## config.mk

```make
export PLATFORM = asap7
export DESIGN_NAME = muldiv_unit
export DESIGN_NICKNAME = d
export VERILOG_FILES = /design/src/rtl/muldiv_unit.sv
export SDC_FILE = /design/constraint.sdc
export NUM_CORES = 1
export LEC_CHECK = 0
export ABC_AREA = 1
export BUFFER_PORTS_ARGS = -buffer_cell BUFx2_ASAP7_75t_R
export CAP_MARGIN = 40
export CELL_PAD_IN_SITES_DETAIL_PLACEMENT = 0
export CELL_PAD_IN_SITES_GLOBAL_PLACEMENT = 1
export CORE_MARGIN = 1
export CORE_UTILIZATION = 25
export CORNER = WC
export DETAILED_ROUTE_END_ITERATION = 8
export PLACE_DENSITY = 0.46
export SYNTH_ARGS = -nofsm -noshare
export SYNTH_HDL_FRONTEND = slang
export SYNTH_SLANG_ARGS = --single-unit
```

## constraint.sdc

```tcl
# times in ps, capacitances in fF
create_clock -name clk -period 1125 [get_ports clk]
set_input_delay 337.5 -clock clk [delete_from_list [all_inputs] [get_ports clk]]
set_output_delay 337.5 -clock clk [all_outputs]
set_load 1 [all_outputs]
```

## src/rtl/muldiv_unit.sv

```systemverilog
// -----------------------------------------------------------------------------
// muldiv_unit
//   Iterative signed WIDTH x WIDTH multiplier and signed WIDTH / WIDTH divider
//   behind the CPU's MUL and DIV/MOD instructions. Operands are reduced to
//   unsigned magnitudes on accept. The unit then runs WIDTH cycles of either
//   shift-add multiplication or restoring division. Sign-corrected results
//   are registered together with a one-cycle done pulse.
//
// Ports
//   clk, rst       : system clock, asynchronous active-high reset
//   req_mul        : level request, current instruction is MUL (wins over DIV)
//   req_div        : level request, current instruction is DIV or MOD
//   op_a, op_b     : signed operands (CPU D and A)
//   busy           : combinational stall to the arbiter
//   mul_done       : one-cycle pulse, mul_product valid
//   div_done       : one-cycle pulse, div_quotient / div_remainder valid
//   mul_product    : signed 2*WIDTH product
//   div_quotient   : signed quotient, truncated toward zero
//   div_remainder  : signed remainder, sign of the dividend
//   div_by_zero    : last division had a zero divisor (cleared on accept)
// -----------------------------------------------------------------------------
module muldiv_unit #(
  parameter int WIDTH = 16
) (
  input  logic                 clk,
  input  logic                 rst,
  input  logic                 req_mul,
  input  logic                 req_div,
  input  logic [WIDTH-1:0]     op_a,
  input  logic [WIDTH-1:0]     op_b,
  output logic                 busy,
  output logic                 mul_done,
  output logic                 div_done,
  output logic [2*WIDTH-1:0]   mul_product,
  output logic [WIDTH-1:0]     div_quotient,
  output logic [WIDTH-1:0]     div_remainder,
  output logic                 div_by_zero
);

  localparam int CW = (WIDTH > 1) ? $clog2(WIDTH) : 1;
  localparam logic [CW-1:0] LAST_ITER = CW'(WIDTH - 1);

  typedef enum logic [1:0] {
    IDLE = 2'd0,
    CALC = 2'd1,
    DONE = 2'd2
  } state_t;

  // Unsigned WIDTH+1-bit magnitude; the extra bit holds |most negative value|.
  function automatic logic [WIDTH:0] magnitude(input logic [WIDTH-1:0] v);
    logic [WIDTH:0] ext;
    ext = {v[WIDTH-1], v};
    if (v[WIDTH-1]) begin
      magnitude = ~ext + {{WIDTH{1'b0}}, 1'b1};
    end else begin
      magnitude = ext;
    end
  endfunction

  state_t               state_r;
  state_t               state_s;
  logic                 accept_s;
  logic                 last_s;

  logic                 is_mul_r;
  logic                 neg_res_r;   // product / quotient sign
  logic                 neg_rem_r;   // remainder sign (dividend sign)
  logic                 div_zero_r;
  logic [WIDTH:0]       oper_r;      // multiplicand or divisor magnitude
  logic [WIDTH:0]       hi_r;        // partial product high / partial remainder
  logic [WIDTH-1:0]     lo_r;        // multiplier bits / dividend-quotient bits
  logic [CW-1:0]        cnt_r;

  logic [WIDTH:0]       mag_a_s;
  logic [WIDTH:0]       mag_b_s;
  logic [WIDTH:0]       add_s;
  logic [WIDTH:0]       trial_s;
  logic [WIDTH:0]       hi_s;
  logic [WIDTH-1:0]     lo_s;
  logic [2*WIDTH-1:0]   prod_mag_s;
  logic [WIDTH-1:0]     rem_mag_s;

  logic                 mul_done_r;
  logic                 div_done_r;
  logic [2*WIDTH-1:0]   mul_product_r;
  logic [WIDTH-1:0]     div_quotient_r;
  logic [WIDTH-1:0]     div_remainder_r;
  logic                 div_by_zero_r;

  // Next-state, accept strobe and stall request.
  always_comb begin
    state_s  = state_r;
    accept_s = 1'b0;
    busy     = 1'b0;
    case (state_r)
      IDLE: begin
        if (req_mul | req_div) begin
          accept_s = 1'b1;
          busy     = 1'b1;
          state_s  = CALC;
        end else begin
          state_s  = IDLE;
        end
      end
      CALC: begin
        busy = 1'b1;
        if (cnt_r == LAST_ITER) begin
          state_s = DONE;
        end else begin
          state_s = CALC;
        end
      end
      DONE: begin
        // Requests are ignored here so a held request cannot retrigger.
        state_s = IDLE;
      end
      default: begin
        state_s = IDLE;
      end
    endcase
  end

  // One iteration of shift-add multiply or restoring divide.
  always_comb begin
    mag_a_s = magnitude(op_a);
    mag_b_s = magnitude(op_b);
    last_s  = (state_r == CALC) && (cnt_r == LAST_ITER);
    add_s   = hi_r + oper_r;
    trial_s = {hi_r[WIDTH-1:0], lo_r[WIDTH-1]};
    if (is_mul_r) begin
      // Add multiplicand when the current multiplier bit is set, then shift
      // the {high, low} pair right; low fills with finished product bits.
      if (!lo_r[0]) begin
        add_s = hi_r;
      end else begin
        add_s = hi_r + oper_r;
      end
      hi_s = {1'b0, add_s[WIDTH:1]};
      lo_s = {add_s[0], lo_r[WIDTH-1:1]};
    end else begin
      // Shift next dividend bit into the remainder and try to subtract.
      if (trial_s >= oper_r) begin
        hi_s = trial_s - oper_r;
        lo_s = {lo_r[WIDTH-2:0], 1'b1};
      end else begin
        hi_s = trial_s;
        lo_s = {lo_r[WIDTH-2:0], 1'b0};
      end
    end
    prod_mag_s = {hi_s[WIDTH-1:0], lo_s};
    rem_mag_s  = hi_s[WIDTH-1:0];
  end

  // State register.
  always_ff @(posedge clk or posedge rst) begin
    if (rst) begin
      state_r <= IDLE;
    end else begin
      state_r <= state_s;
    end
  end

  // Operand latch on accept and iteration datapath during CALC.
  always_ff @(posedge clk or posedge rst) begin
    if (rst) begin
      is_mul_r   <= 1'b0;
      neg_res_r  <= 1'b0;
      neg_rem_r  <= 1'b0;
      div_zero_r <= 1'b0;
      oper_r     <= '0;
      hi_r       <= '0;
      lo_r       <= '0;
      cnt_r      <= '0;
    end else if (accept_s) begin
      is_mul_r   <= req_mul;
      neg_res_r  <= op_a[WIDTH-1] ^ op_b[WIDTH-1];
      neg_rem_r  <= op_a[WIDTH-1];
      div_zero_r <= (op_b == '0);
      hi_r       <= '0;
      cnt_r      <= '0;
      if (req_mul) begin
        oper_r <= mag_a_s;
        lo_r   <= mag_b_s[WIDTH-1:0];
      end else begin
        oper_r <= mag_b_s;
        lo_r   <= mag_a_s[WIDTH-1:0];
      end
    end else if (state_r == CALC) begin
      hi_r  <= hi_s;
      lo_r  <= lo_s;
      cnt_r <= cnt_r + 1'b1;
    end
  end

  // Result registers and done pulses, loaded on the CALC->DONE edge.
  always_ff @(posedge clk or posedge rst) begin
    if (rst) begin
      mul_done_r      <= 1'b0;
      div_done_r      <= 1'b0;
      mul_product_r   <= '0;
      div_quotient_r  <= '0;
      div_remainder_r <= '0;
      div_by_zero_r   <= 1'b0;
    end else begin
      mul_done_r <= last_s && is_mul_r;
      div_done_r <= last_s && !is_mul_r;
      if (accept_s) begin
        div_by_zero_r <= 1'b0;
      end else if (last_s && !is_mul_r) begin
        div_by_zero_r <= div_zero_r;
      end
      if (last_s && is_mul_r) begin
        // Negating a zero magnitude yields zero, so no extra guard is needed.
        mul_product_r <= neg_res_r ? -prod_mag_s : prod_mag_s;
      end
      if (last_s && !is_mul_r) begin
        // Zero divisor: restoring division already leaves |op_a| as the
        // remainder, so only the quotient needs forcing to -1.
        if (div_zero_r) begin
          div_quotient_r <= '1;
        end else begin
          div_quotient_r <= neg_res_r ? -lo_s : lo_s;
        end
        div_remainder_r <= neg_rem_r ? -rem_mag_s : rem_mag_s;
      end
    end
  end

  assign mul_done      = mul_done_r;
  assign div_done      = div_done_r;
  assign mul_product   = mul_product_r;
  assign div_quotient  = div_quotient_r;
  assign div_remainder = div_remainder_r;
  assign div_by_zero   = div_by_zero_r;

endmodule

```

==> results of run 1 <==
==> placed cells by master, fill, tap and decap left out, types with 6 or more instances in the layout <==
cell,count
BUFx16f,16
NAND2x1,133
AO21x1,96
XOR2x2,82
NAND3x1,13
OA21x2,43
OR3x1,8
INVx1,225
AND2x2,40
AOI21x1,108
XNOR2x2,18
NOR2x2,10
BUFx2,118
NOR2x1,155
TIEHIx1,126
AND3x1,21
NAND2x2,17
OA22x2,7
INVx4,6
AO32x1,17
AO221x1,13
DFFASRHQNx1,126
OAI22x1,6
INVx2,10
OAI21x1,105
AOI22x1,33
INVx3,7
==> sequential cells by signal, summed over array words and instances (netlist names) <==
signal / cells
cnt_r: 4
div_by_zero: 1
div_done: 1
div_quotient: 16
div_remainder: 16
div_zero_r: 1
hi_r: 17
is_mul_r: 1
lo_r: 16
mul_done: 1
mul_product: 32
neg_rem_r: 1
neg_res_r: 1
oper_r: 16
state_r: 2
==> metrics by stage <==
step                      cell area, µm²   util  hold slack (ps)  worst slack, ps
after detailed placement             187  0.271             83.6              214
after floorplan                      180      -             78.8              190
after CTS                            195  0.282             83.8              174
after global routing                 195  0.282             85.9              147
final                                195  0.282             83.4              181
after global placement               187  0.271             83.7              215
==> worst max-delay path, stage by stage, from the launching register on <==
cell and delay, ps:
DFFASRHQNx1 114, NOR2x1 91, INVx1 83, AND2x2 74
INVx1 65, BUFx2 50
==> layout make-up <==
cell class              count  area share
tie cells                 126      0.0283
multi-input cells         966       0.550
clock inverters            10     0.00577
well taps                 243      0.0364
repair buffers            121      0.0457
clock buffers              22      0.0321
flip-flops and latches    126       0.245
inverters                 242      0.0564
==> cell families (layout without fill, tap and decap cells) <==
family,Yosys count,after routing,share of synthesized area
fa+ha+maj,5,5,0.00460
buf+inv,338,395,0.111
flops,126,126,0.274
compound gates,436,436,0.283
other cells,1,126,0.000251
xor+xnor,108,108,0.100
simple gates,417,417,0.227
==> worst paths after layout <==
check / startpoint / endpoint / slack, ps
worst max-delay path: state_r[0]$_DFF_PP0_ / busy / 181
worst min-delay path: div_quotient[12]$_DFFE_PP0P_ / div_quotient[12]$_DFFE_PP0P_ / 83
worst max register to register: hi_r[1]$_DFFE_PP0P_ / mul_product[28]$_DFFE_PP0P_ / 202
worst min register to register: div_quotient[12]$_DFFE_PP0P_ / div_quotient[12]$_DFFE_PP0P_ / 83
max in group asynchronous: rst / hi_r[2]$_DFFE_PP0P_ / 633
min in group asynchronous: rst / mul_done$_DFF_PP0_ / 274
==> per-layer routing <==
layer / up-vias / wire length (µm) / GRT usage
M2: 7230 / 2210 / 0.181
M3: 384 / 2540 / 0.159
M1: 4782 / - / -
M7: - / 0 / 0
M4: 77 / 185 / 0.0145
M5: 0 / 97 / 0.0155
M6: 0 / 0 / 0
==> metrics.csv, run 1 <==
stage;metric;value;unit
clock_network;clock-pin slew on the worst setup and hold paths;19;ps
floorplanning;Initial Utilization;0.252;
yosys;Top FF cell, synth;DFFASRHQNx1;
floorplanning;row count;97;
route;first drt pass iteration count;4;
cells_and_area;share of post-route cells with drive strength above 1;0.248;
clock_network;PostCTS Resize Cnt;0;
global_route;Total GRT Usage;0.0763;
place;port bufs;103;
floorplanning;I/O pin cnt;104;
yosys;Yosys top cell by area;DFFASRHQNx1;
global_route;first-pass GRT wire length;7320;µm
min_path;WHS Path Cells;1;
route;Vias/cell;6.72;
yosys;most frequent cells after synthesis;INVx1 (230), NOR2x1 (155), NAND2x1 (133);
cells_and_area;register area;47.8;µm²
outcome;status;finished clean;
timing;endpoints failing setup;0;
cells_and_area;non-filler instance count after layout;1856;
floorplanning;die width;28.4;µm
job;Max Cap Violations;0;
clock_network;number of buffers created by CTS;17;
critical_path;startpoint types;flip-flop;
cells_and_area;Fillers;3382;
timing;fmax;1060;MHz
yosys;Syn Inst Count;1431;
clock_network;H-tree levels;4;
clock_network;post-CTS setup buffers;0;
cells_and_area;multi-input logic area;107;µm²
floorplanning;area of the core;690;µm²
critical_path;CP Max Fanout;12;
timing;min cycle time layout;944;ps
timing;period utilization;0.839;
route;DR WL/cell;2.71;µm
global_route;global route overflow;0;
cells_and_area;fin nets;1638;
route;drt total wl;5030;µm
yosys;count of state elements after synthesis;126;
floorplanning;DIE HEIGHT;28.4;µm
timing;setup tns final;0;ps
route;Iter 0 DRT Violations;204;
clock_network;# clock sinks;126;
place;Inst Count DP;1824;
global_route;number of global-route vias before repair;11700;
yosys;library cells used by synthesis;44;
floorplanning;die area;807;µm²
global_route;largest net degree at the start of global routing;54;
clock_network;clock root cell;BUFx8;
cells_and_area;antenna cell count;0;
clock_network;CTS max path bufs;2;
place;DP HPWL;4050;µm
yosys;post-synth top area share;0.274;
clock_network;Post-CTS Hold Buffers;0;
critical_path;WP data arrival;606;ps
timing;Final Hold Viols;0;
cells_and_area;Area growth syn-to-layout;11.7;%
yosys;top-count cell post-synth;INVx1;
timing;relative slew slack;0.219;
timing;unrepaired setup endpoints after global routing;false;
clock_network;CTS tree;built;
yosys;post-synthesis sequential area ratio;0.274;
clock_network;worst skew pair latency;125;ps
yosys;post-synthesis cell area;174;µm²
timing;Slew Limit Fails;0;
critical_path;CP required;788;ps
timing;Slew @ Worst Pin;250;ps
yosys;top post-synthesis cells by area;DFFASRHQNx1 (27%), NOR2x1 (7.8%), XOR2x2 (7.5%);
yosys;Post-synth ARST share;1.00;
critical_path;kind of critical path;flip-flop to primary output;
route;total vias in the final route;12500;
min_path;worst hold path class;flip-flop to flip-flop;
route;post-route ant nets;0;
critical_path;Crit. End Element;primary output;
route;Remaining DRCs;0;
yosys;Syn. warnings;1;
critical_path;R2R cell count;15;
place;Placer Congestion;0.559;
yosys;Syn Area/Cell;0.122;µm²
timing;Setup Skew;17.1;ps
Power of run 1 is not shown: default switching activity piles up to over one toggle a cycle in this logic, so the estimate is an artifact.
==> inputs of run 2 (changes only) <==
--- a/config.mk
+++ b/config.mk
@@ -14,7 +14,7 @@
 export CORE_UTILIZATION = 25
 export CORNER = WC
 export DETAILED_ROUTE_END_ITERATION = 8
-export PLACE_DENSITY = 0.46
+export PLACE_DENSITY = 0.47
 export SYNTH_ARGS = -nofsm -noshare
 export SYNTH_HDL_FRONTEND = slang
 export SYNTH_SLANG_ARGS = --single-unit
==> constraint.sdc (replaced) <==
# times in ps, capacitances in fF
create_clock -name clk -period 790 [get_ports clk]
set_input_delay 237 -clock clk [delete_from_list [all_inputs] [get_ports clk]]
set_output_delay 237 -clock clk [all_outputs]
set_load 1 [all_outputs]
==> run 2 against run 1 <==
Against the previous run: count of clock-buffer cells in the layout fell by 2; final cell count is 3.3% higher; design area is 2.4% higher; die area stayed put; via count increased by 2.5%; sequential share of layout area down 0.58 points; critical path depth unchanged; non-clock buffer count increased by 63; flip-flop and latch count unchanged; routed wire length is 1.5% higher; register-to-register slack got worse by 160 ps.
==> metrics.csv, run 2 (synthesis results as in run 1) <==
stage;metric;value;unit;change
outcome;status;finished clean;;
global_route;number of global-route vias before repair;11900;;+1.7%
global_route;largest net degree at the start of global routing;54;;unchanged
cells_and_area;antenna cell count;0;;unchanged
clock_network;# clock sinks;126;;unchanged
floorplanning;area of the core;690;µm²;unchanged
cells_and_area;multi-input logic area;107;µm²;about the same
cells_and_area;Area growth syn-to-layout;14.4;%;
min_path;Hold Path Sink;div_quotient[15]$_DFFE_PP0P_;;
floorplanning;die area;807;µm²;unchanged
critical_path;WP data arrival;520;ps;-87 ps
timing;Final Hold Viols;0;;unchanged
timing;Slew @ Worst Pin;231;ps;-18.6 ps
route;Iter 0 DRT Violations;150;;-26%
clock_network;clock-pin slew on the worst setup and hold paths;19;ps;about the same
clock_network;worst skew pair latency;122;ps;-3 ps
route;drt total wl;5110;µm;+1.5%
route;Remaining DRCs;0;;unchanged
timing;relative slew slack;0.277;;+0.0582
cells_and_area;share of post-route cells with drive strength above 1;0.276;;+0.0284
critical_path;R2R cell count;15;;unchanged
cells_and_area;Largest register FFs;32;;unchanged
cells_and_area;most common cell after layout, fill and taps aside;INVx1;;
place;Placed Area;192;µm²;+2.7%
clock_network;CTS max path bufs;2;;unchanged
floorplanning;I/O pin cnt;104;;unchanged
min_path;worst hold path class;flip-flop to flip-flop;;
timing;setup tns final;0;ps;unchanged
critical_path;startpoint types;flip-flop;;
timing;unrepaired setup endpoints after global routing;false;;
cells_and_area;Fillers;3361;;-0.62%
timing;Setup Skew;13.9;ps;-3.26 ps
clock_network;post-CTS setup buffers;0;;unchanged
critical_path;Crit. End Element;primary output;;
critical_path;kind of critical path;flip-flop to primary output;;
floorplanning;DIE HEIGHT;28.4;µm;unchanged
floorplanning;row count;97;;unchanged
cells_and_area;post-route cell area;199;µm²;+2.4%
global_route;global route overflow;0;;unchanged
floorplanning;Initial Utilization;0.252;;unchanged
min_path;Hold Path Origin;div_quotient[15]$_DFFE_PP0P_;;
floorplanning;die width;28.4;µm;unchanged
clock_network;H-tree levels;4;;unchanged
clock_network;number of buffers created by CTS;17;;unchanged
critical_path;Reg2Reg Setup Slack;37;ps;-165 ps
global_route;Total GRT Usage;0.0777;;+0.00135
cells_and_area;commonest cells after routing, fill and taps aside;INVx1 (225), BUFx2 (173), NOR2x1 (154), NAND2x1 (133);;
min_path;WHS Path Cells;1;;unchanged
critical_path;CP Max Fanout;12;;unchanged
timing;endpoints failing setup;0;;unchanged
route;post-route ant nets;0;;unchanged
cells_and_area;register area;47.8;µm²;unchanged
route;total vias in the final route;12800;;+2.5%
place;DP HPWL;4160;µm;+2.6%
job;Max Cap Violations;0;;unchanged
cells_and_area;fin nets;1701;;+3.8%
clock_network;Post-CTS Hold Buffers;0;;unchanged
timing;min cycle time layout;757;ps;
route;DR WL/cell;2.66;µm;-1.8%
route;Vias/cell;6.66;;-0.85%
route;first drt pass iteration count;4;;unchanged
critical_path;CP required;553;ps;-234 ps
place;Placer Congestion;0.563;;+0.72%
critical_path;FF-to-FF End;div_remainder[11]$_DFFE_PP0P_;;
global_route;first-pass GRT wire length;7450;µm;+1.8%
timing;fmax;1320;MHz;
place;port bufs;103;;unchanged
clock_network;CTS tree;built;;
timing;period utilization;0.958;;
critical_path;R2R Path Start;oper_r[11]$_DFFE_PP0P_;;
timing;Slew Limit Fails;0;;unchanged
clock_network;clock root cell;BUFx8;;
## run 2: cell types whose count changed in the layout (fill, tap and decap cells not counted), sizes merged
cell,delta
BUF,+61
INV,+1
## run 2: per-stage QoR
step / std cells / hold slack (ps) / util / worst slack, ps
5_1_grt: 1918 / 85.5 / 0.289 / 4.14
3_5_place_dp: 1887 / 83.3 / 0.279 / 24.5
3_3_place_gp: 1887 / 83.5 / 0.279 / 24.5
4_1_cts: 1918 / 83.6 / 0.289 / 30.1
2_1_floorplan: 1556 / 78.8 / - / 73.3
6_report: 1918 / 83.4 / 0.289 / 33.5
## run 2: per-layer routing
layer,GRT usage,wire length [µm]
M2,0.183,2230
M3,0.161,2560
M4,0.0186,236
M5,0.0135,86
M6,0,0
M7,0,0
## run 2: layout make-up
| type | count | area share |
|---|---|---|
| tap | 243 | 0.0355 |
| timing repair buffer | 184 | 0.0696 |
| sequential | 126 | 0.240 |
| inverter | 242 | 0.0551 |
| tie | 126 | 0.0276 |
| clock inverter | 11 | 0.00614 |
| multi-input combinational | 966 | 0.537 |
| clock buffer | 20 | 0.0289 |
## run 2: worst max-delay path by stage
stage               slack (ps)             startpoint  cells after the start                       endpoint
global route                 4  oper_r[1]$_DFFE_PP0P_                     17  div_remainder[11]$_DFFE_PP0P_
detailed placement          25                op_a[1]                     14           lo_r[12]$_DFFE_PP0P_
floorplan                   73                op_a[0]                     13           lo_r[12]$_DFFE_PP0P_
finish                      33   state_r[0]$_DFF_PP0_                      5                           busy
global placement            24                op_b[3]                      9           lo_r[15]$_DFFE_PP0P_
CTS                         30   state_r[0]$_DFF_PP0_                      5                           busy
## run 2: repair_timing
item,4_1_cts,5_1_grt
setup endpoints to repair,1,0
endpoints found under the hold margin,0,0
resized for setup,1,0
## run 2: worst max-delay path: stages, from the launching register on
cell	delay, ps
DFFASRHQNx1	114
NOR2x2	62
INVx1	63
AND2x2	50
INVx1	55
BUFx2	51
Power of run 2 is left out for the same reason.
==> inputs of run 3 (changes only) <==
--- a/config.mk
+++ b/config.mk
@@ -7,7 +7,6 @@
 export LEC_CHECK = 0
 export ABC_AREA = 1
 export BUFFER_PORTS_ARGS = -buffer_cell BUFx2_ASAP7_75t_R
-export CAP_MARGIN = 40
 export CELL_PAD_IN_SITES_DETAIL_PLACEMENT = 0
 export CELL_PAD_IN_SITES_GLOBAL_PLACEMENT = 1
 export CORE_MARGIN = 1
@@ -15,6 +14,7 @@
 export CORNER = WC
 export DETAILED_ROUTE_END_ITERATION = 8
 export PLACE_DENSITY = 0.47
+export RECOVER_POWER = 25
 export SYNTH_ARGS = -nofsm -noshare
 export SYNTH_HDL_FRONTEND = slang
 export SYNTH_SLANG_ARGS = --single-unit
==> run 3 against run 2 <==
Against the previous run: maximum frequency down 0.21%; the flow now finishes with violations (max-slew violations); critical path depth did not move; core utilization is essentially flat; sequential share of layout area about the same; final cell count is the same; count of clock-buffer cells in the layout is the same; flip-flop and latch count is the same; setup slack lost 1.6 ps; first-iteration DRC count up 2.0%; die area is the same; non-clock buffer count stayed put; worst hold slack worse by 0.26 ps.
==> metrics.csv, run 3 (synthesis results as in run 1) <==
stage;metric;value;unit;change
outcome;status;complete, but fails checks;;
outcome;violated checks;max-slew violations;;
clock_network;# clock sinks;126;;unchanged
route;total vias in the final route;12800;;unchanged
route;Iter 0 DRT Violations;153;;+2.0%
clock_network;Post-CTS Hold Buffers;0;;unchanged
min_path;worst hold path class;flip-flop to flip-flop;;
cells_and_area;share of post-route cells with drive strength above 1;0.276;;-0.000597
place;port bufs;103;;unchanged
timing;min cycle time layout;758;ps;+1.56 ps
critical_path;sequence of cells on the critical path;NOR2x2 -> INVx1 -> AND2x2 -> INVx1 -> BUFx2;;
cells_and_area;most common cell after layout, fill and taps aside;INVx1;;
route;drt total wl;5110;µm;about the same
critical_path;Reg2Reg Setup Slack;36;ps;about the same
timing;Final Hold Viols;0;;unchanged
route;Vias/cell;6.66;;unchanged
floorplanning;row count;97;;unchanged
route;post-route ant nets;0;;unchanged
cells_and_area;Area growth syn-to-layout;14.3;%;about the same
route;Remaining DRCs;0;;unchanged
cells_and_area;post-route cell area;199;µm²;about the same
global_route;Total GRT Usage;0.0777;;unchanged
critical_path;kind of critical path;flip-flop to primary output;;
timing;Slew Limit Fails;98;;+98
critical_path;Critical Path Slowest Stage Cell;DFFASRHQNx1;;
place;Placed Area;192;µm²;unchanged
timing;endpoints failing setup;0;;unchanged
critical_path;startpoint types;flip-flop;;
global_route;largest net degree at the start of global routing;54;;unchanged
floorplanning;die area;807;µm²;unchanged
clock_network;clock-pin slew on the worst setup and hold paths;19;ps;about the same
timing;unrepaired setup endpoints after global routing;false;;
timing;Setup Skew;13.9;ps;+0.0251 ps
job;Max Cap Violations;0;;unchanged
global_route;global route overflow;0;;unchanged
min_path;Hold Path Sink;div_quotient[15]$_DFFE_PP0P_;;
cells_and_area;antenna cell count;0;;unchanged
floorplanning;die width;28.4;µm;unchanged
critical_path;WP buf/inv;3;;unchanged
clock_network;clock root cell;BUFx8;;
route;first drt pass iteration count;4;;unchanged
critical_path;CP required;553;ps;about the same
cells_and_area;commonest cells after routing, fill and taps aside;INVx1 (226), BUFx2 (175), NOR2x1 (154), NAND2x1 (133);;
clock_network;number of buffers created by CTS;17;;unchanged
timing;setup tns final;0;ps;unchanged
critical_path;max incr delay on CP;113;ps;about the same
timing;relative slew slack;-0.943;;-1.22
min_path;WHS Path Cells;1;;unchanged
global_route;first-pass GRT wire length;7450;µm;unchanged
timing;fmax;1320;MHz;-0.21%
critical_path;Crit. End Element;primary output;;
place;Placer Congestion;0.563;;unchanged
global_route;number of global-route vias before repair;11900;;unchanged
critical_path;cell family with most CP delay;buffers and inverters;;
critical_path;WP data arrival;521;ps;+2 ps
route;DR WL/cell;2.66;µm;about the same
clock_network;H-tree levels;4;;unchanged
floorplanning;Initial Utilization;0.252;;unchanged
timing;Slew @ Worst Pin;622;ps;+391 ps
critical_path;R2R cell count;15;;unchanged
min_path;Hold Path Origin;div_quotient[15]$_DFFE_PP0P_;;
cells_and_area;fin nets;1701;;unchanged
clock_network;worst skew pair latency;122;ps;about the same
place;DP HPWL;4160;µm;unchanged
timing;period utilization;0.960;;+0.00198
clock_network;CTS tree;built;;
critical_path;CP Max Fanout;12;;unchanged
floorplanning;I/O pin cnt;104;;unchanged
critical_path;R2R Path Start;oper_r[11]$_DFFE_PP0P_;;
floorplanning;DIE HEIGHT;28.4;µm;unchanged
critical_path;FF-to-FF End;div_remainder[11]$_DFFE_PP0P_;;
floorplanning;area of the core;690;µm²;unchanged
cells_and_area;Largest register FFs;32;;unchanged
critical_path;Crit path top cell by count;INVx1;;
clock_network;CTS max path bufs;2;;unchanged
-- run 3: cell types whose count changed in the layout (fill, tap and decap cells not counted) --
cell    previous run  this run
BUFx2            173       175
BUFx3              6         5
BUFx6f             4         3
INVx1            225       226
INVx5              3         2
-- run 3: worst register-to-register path, stage delays in order (launching register included) --
cell	delay [ps]
DFFASRHQNx1	134
XOR2x2	91
NOR2x2	29
AOI21x1	31
OAI21x1	31
AOI21x1	33
BUFx6f	40
BUFx2	57
AOI21x1	25
AOI21x1	40
AND2x4	46
NAND2x2	20
OAI21x1	43
NAND2x1	30
XOR2x1	43
OAI21x1	19
-- run 3: worst max-delay path by stage --
stage / from / end / slack [ps] / cells after the start
floorplan: op_a[0] / lo_r[12]$_DFFE_PP0P_ / 73 / 13
global placement: op_b[3] / lo_r[15]$_DFFE_PP0P_ / 24 / 9
detailed placement: op_a[1] / lo_r[12]$_DFFE_PP0P_ / 25 / 14
CTS: state_r[0]$_DFF_PP0_ / busy / 30 / 5
global route: oper_r[1]$_DFFE_PP0P_ / div_remainder[11]$_DFFE_PP0P_ / 4 / 17
finish: state_r[0]$_DFF_PP0_ / busy / 32 / 5
-- run 3: final cells by class --
type | count | area, µm²
repair buffers | 184 | 13.8
clock inverters | 11 | 1.22
clock buffers | 20 | 5.76
tie cells | 126 | 5.51
well taps | 243 | 7.09
multi-input cells | 966 | 107
flip-flops and latches | 126 | 47.8
fillers | 3365 | 491
inverters | 242 | 10.9
-- run 3: per-layer routing --
metal / GRT usage / routed length (µm) / share of wire / vias up
M7: 0 / 0 / 0 / -
M2: 0.183 / 2220 / 0.43 / 7377
M3: 0.161 / 2560 / 0.50 / 419
M1: - / - / - / 4906
M5: 0.0135 / 87 / 0.017 / 0
M6: 0 / 0 / 0 / 0
M4: 0.0186 / 244 / 0.048 / 78
-- run 3: metrics by stage --
| stage | cells | worst slack (ps) | util | hold WS [ps] |
|---|---|---|---|---|
| after floorplan | 1556 | 73.3 | - | 78.8 |
| after global placement | 1887 | 24.5 | 0.279 | 83.5 |
| after detailed placement | 1887 | 24.5 | 0.279 | 83.3 |
| after CTS | 1918 | 30.1 | 0.289 | 83.6 |
| after global routing | 1918 | 4.14 | 0.289 | 85.5 |
| final | 1918 | 31.9 | 0.289 | 83.1 |
-- run 3: repair_timing --
| item | 4_1_cts | 5_1_grt |
|---|---|---|
| endpoints found under the setup margin | 1 | 0 |
| setup buffers | 0 | 0 |
| resized for setup | 1 | 0 |
Power of run 3 is left out for the same reason.
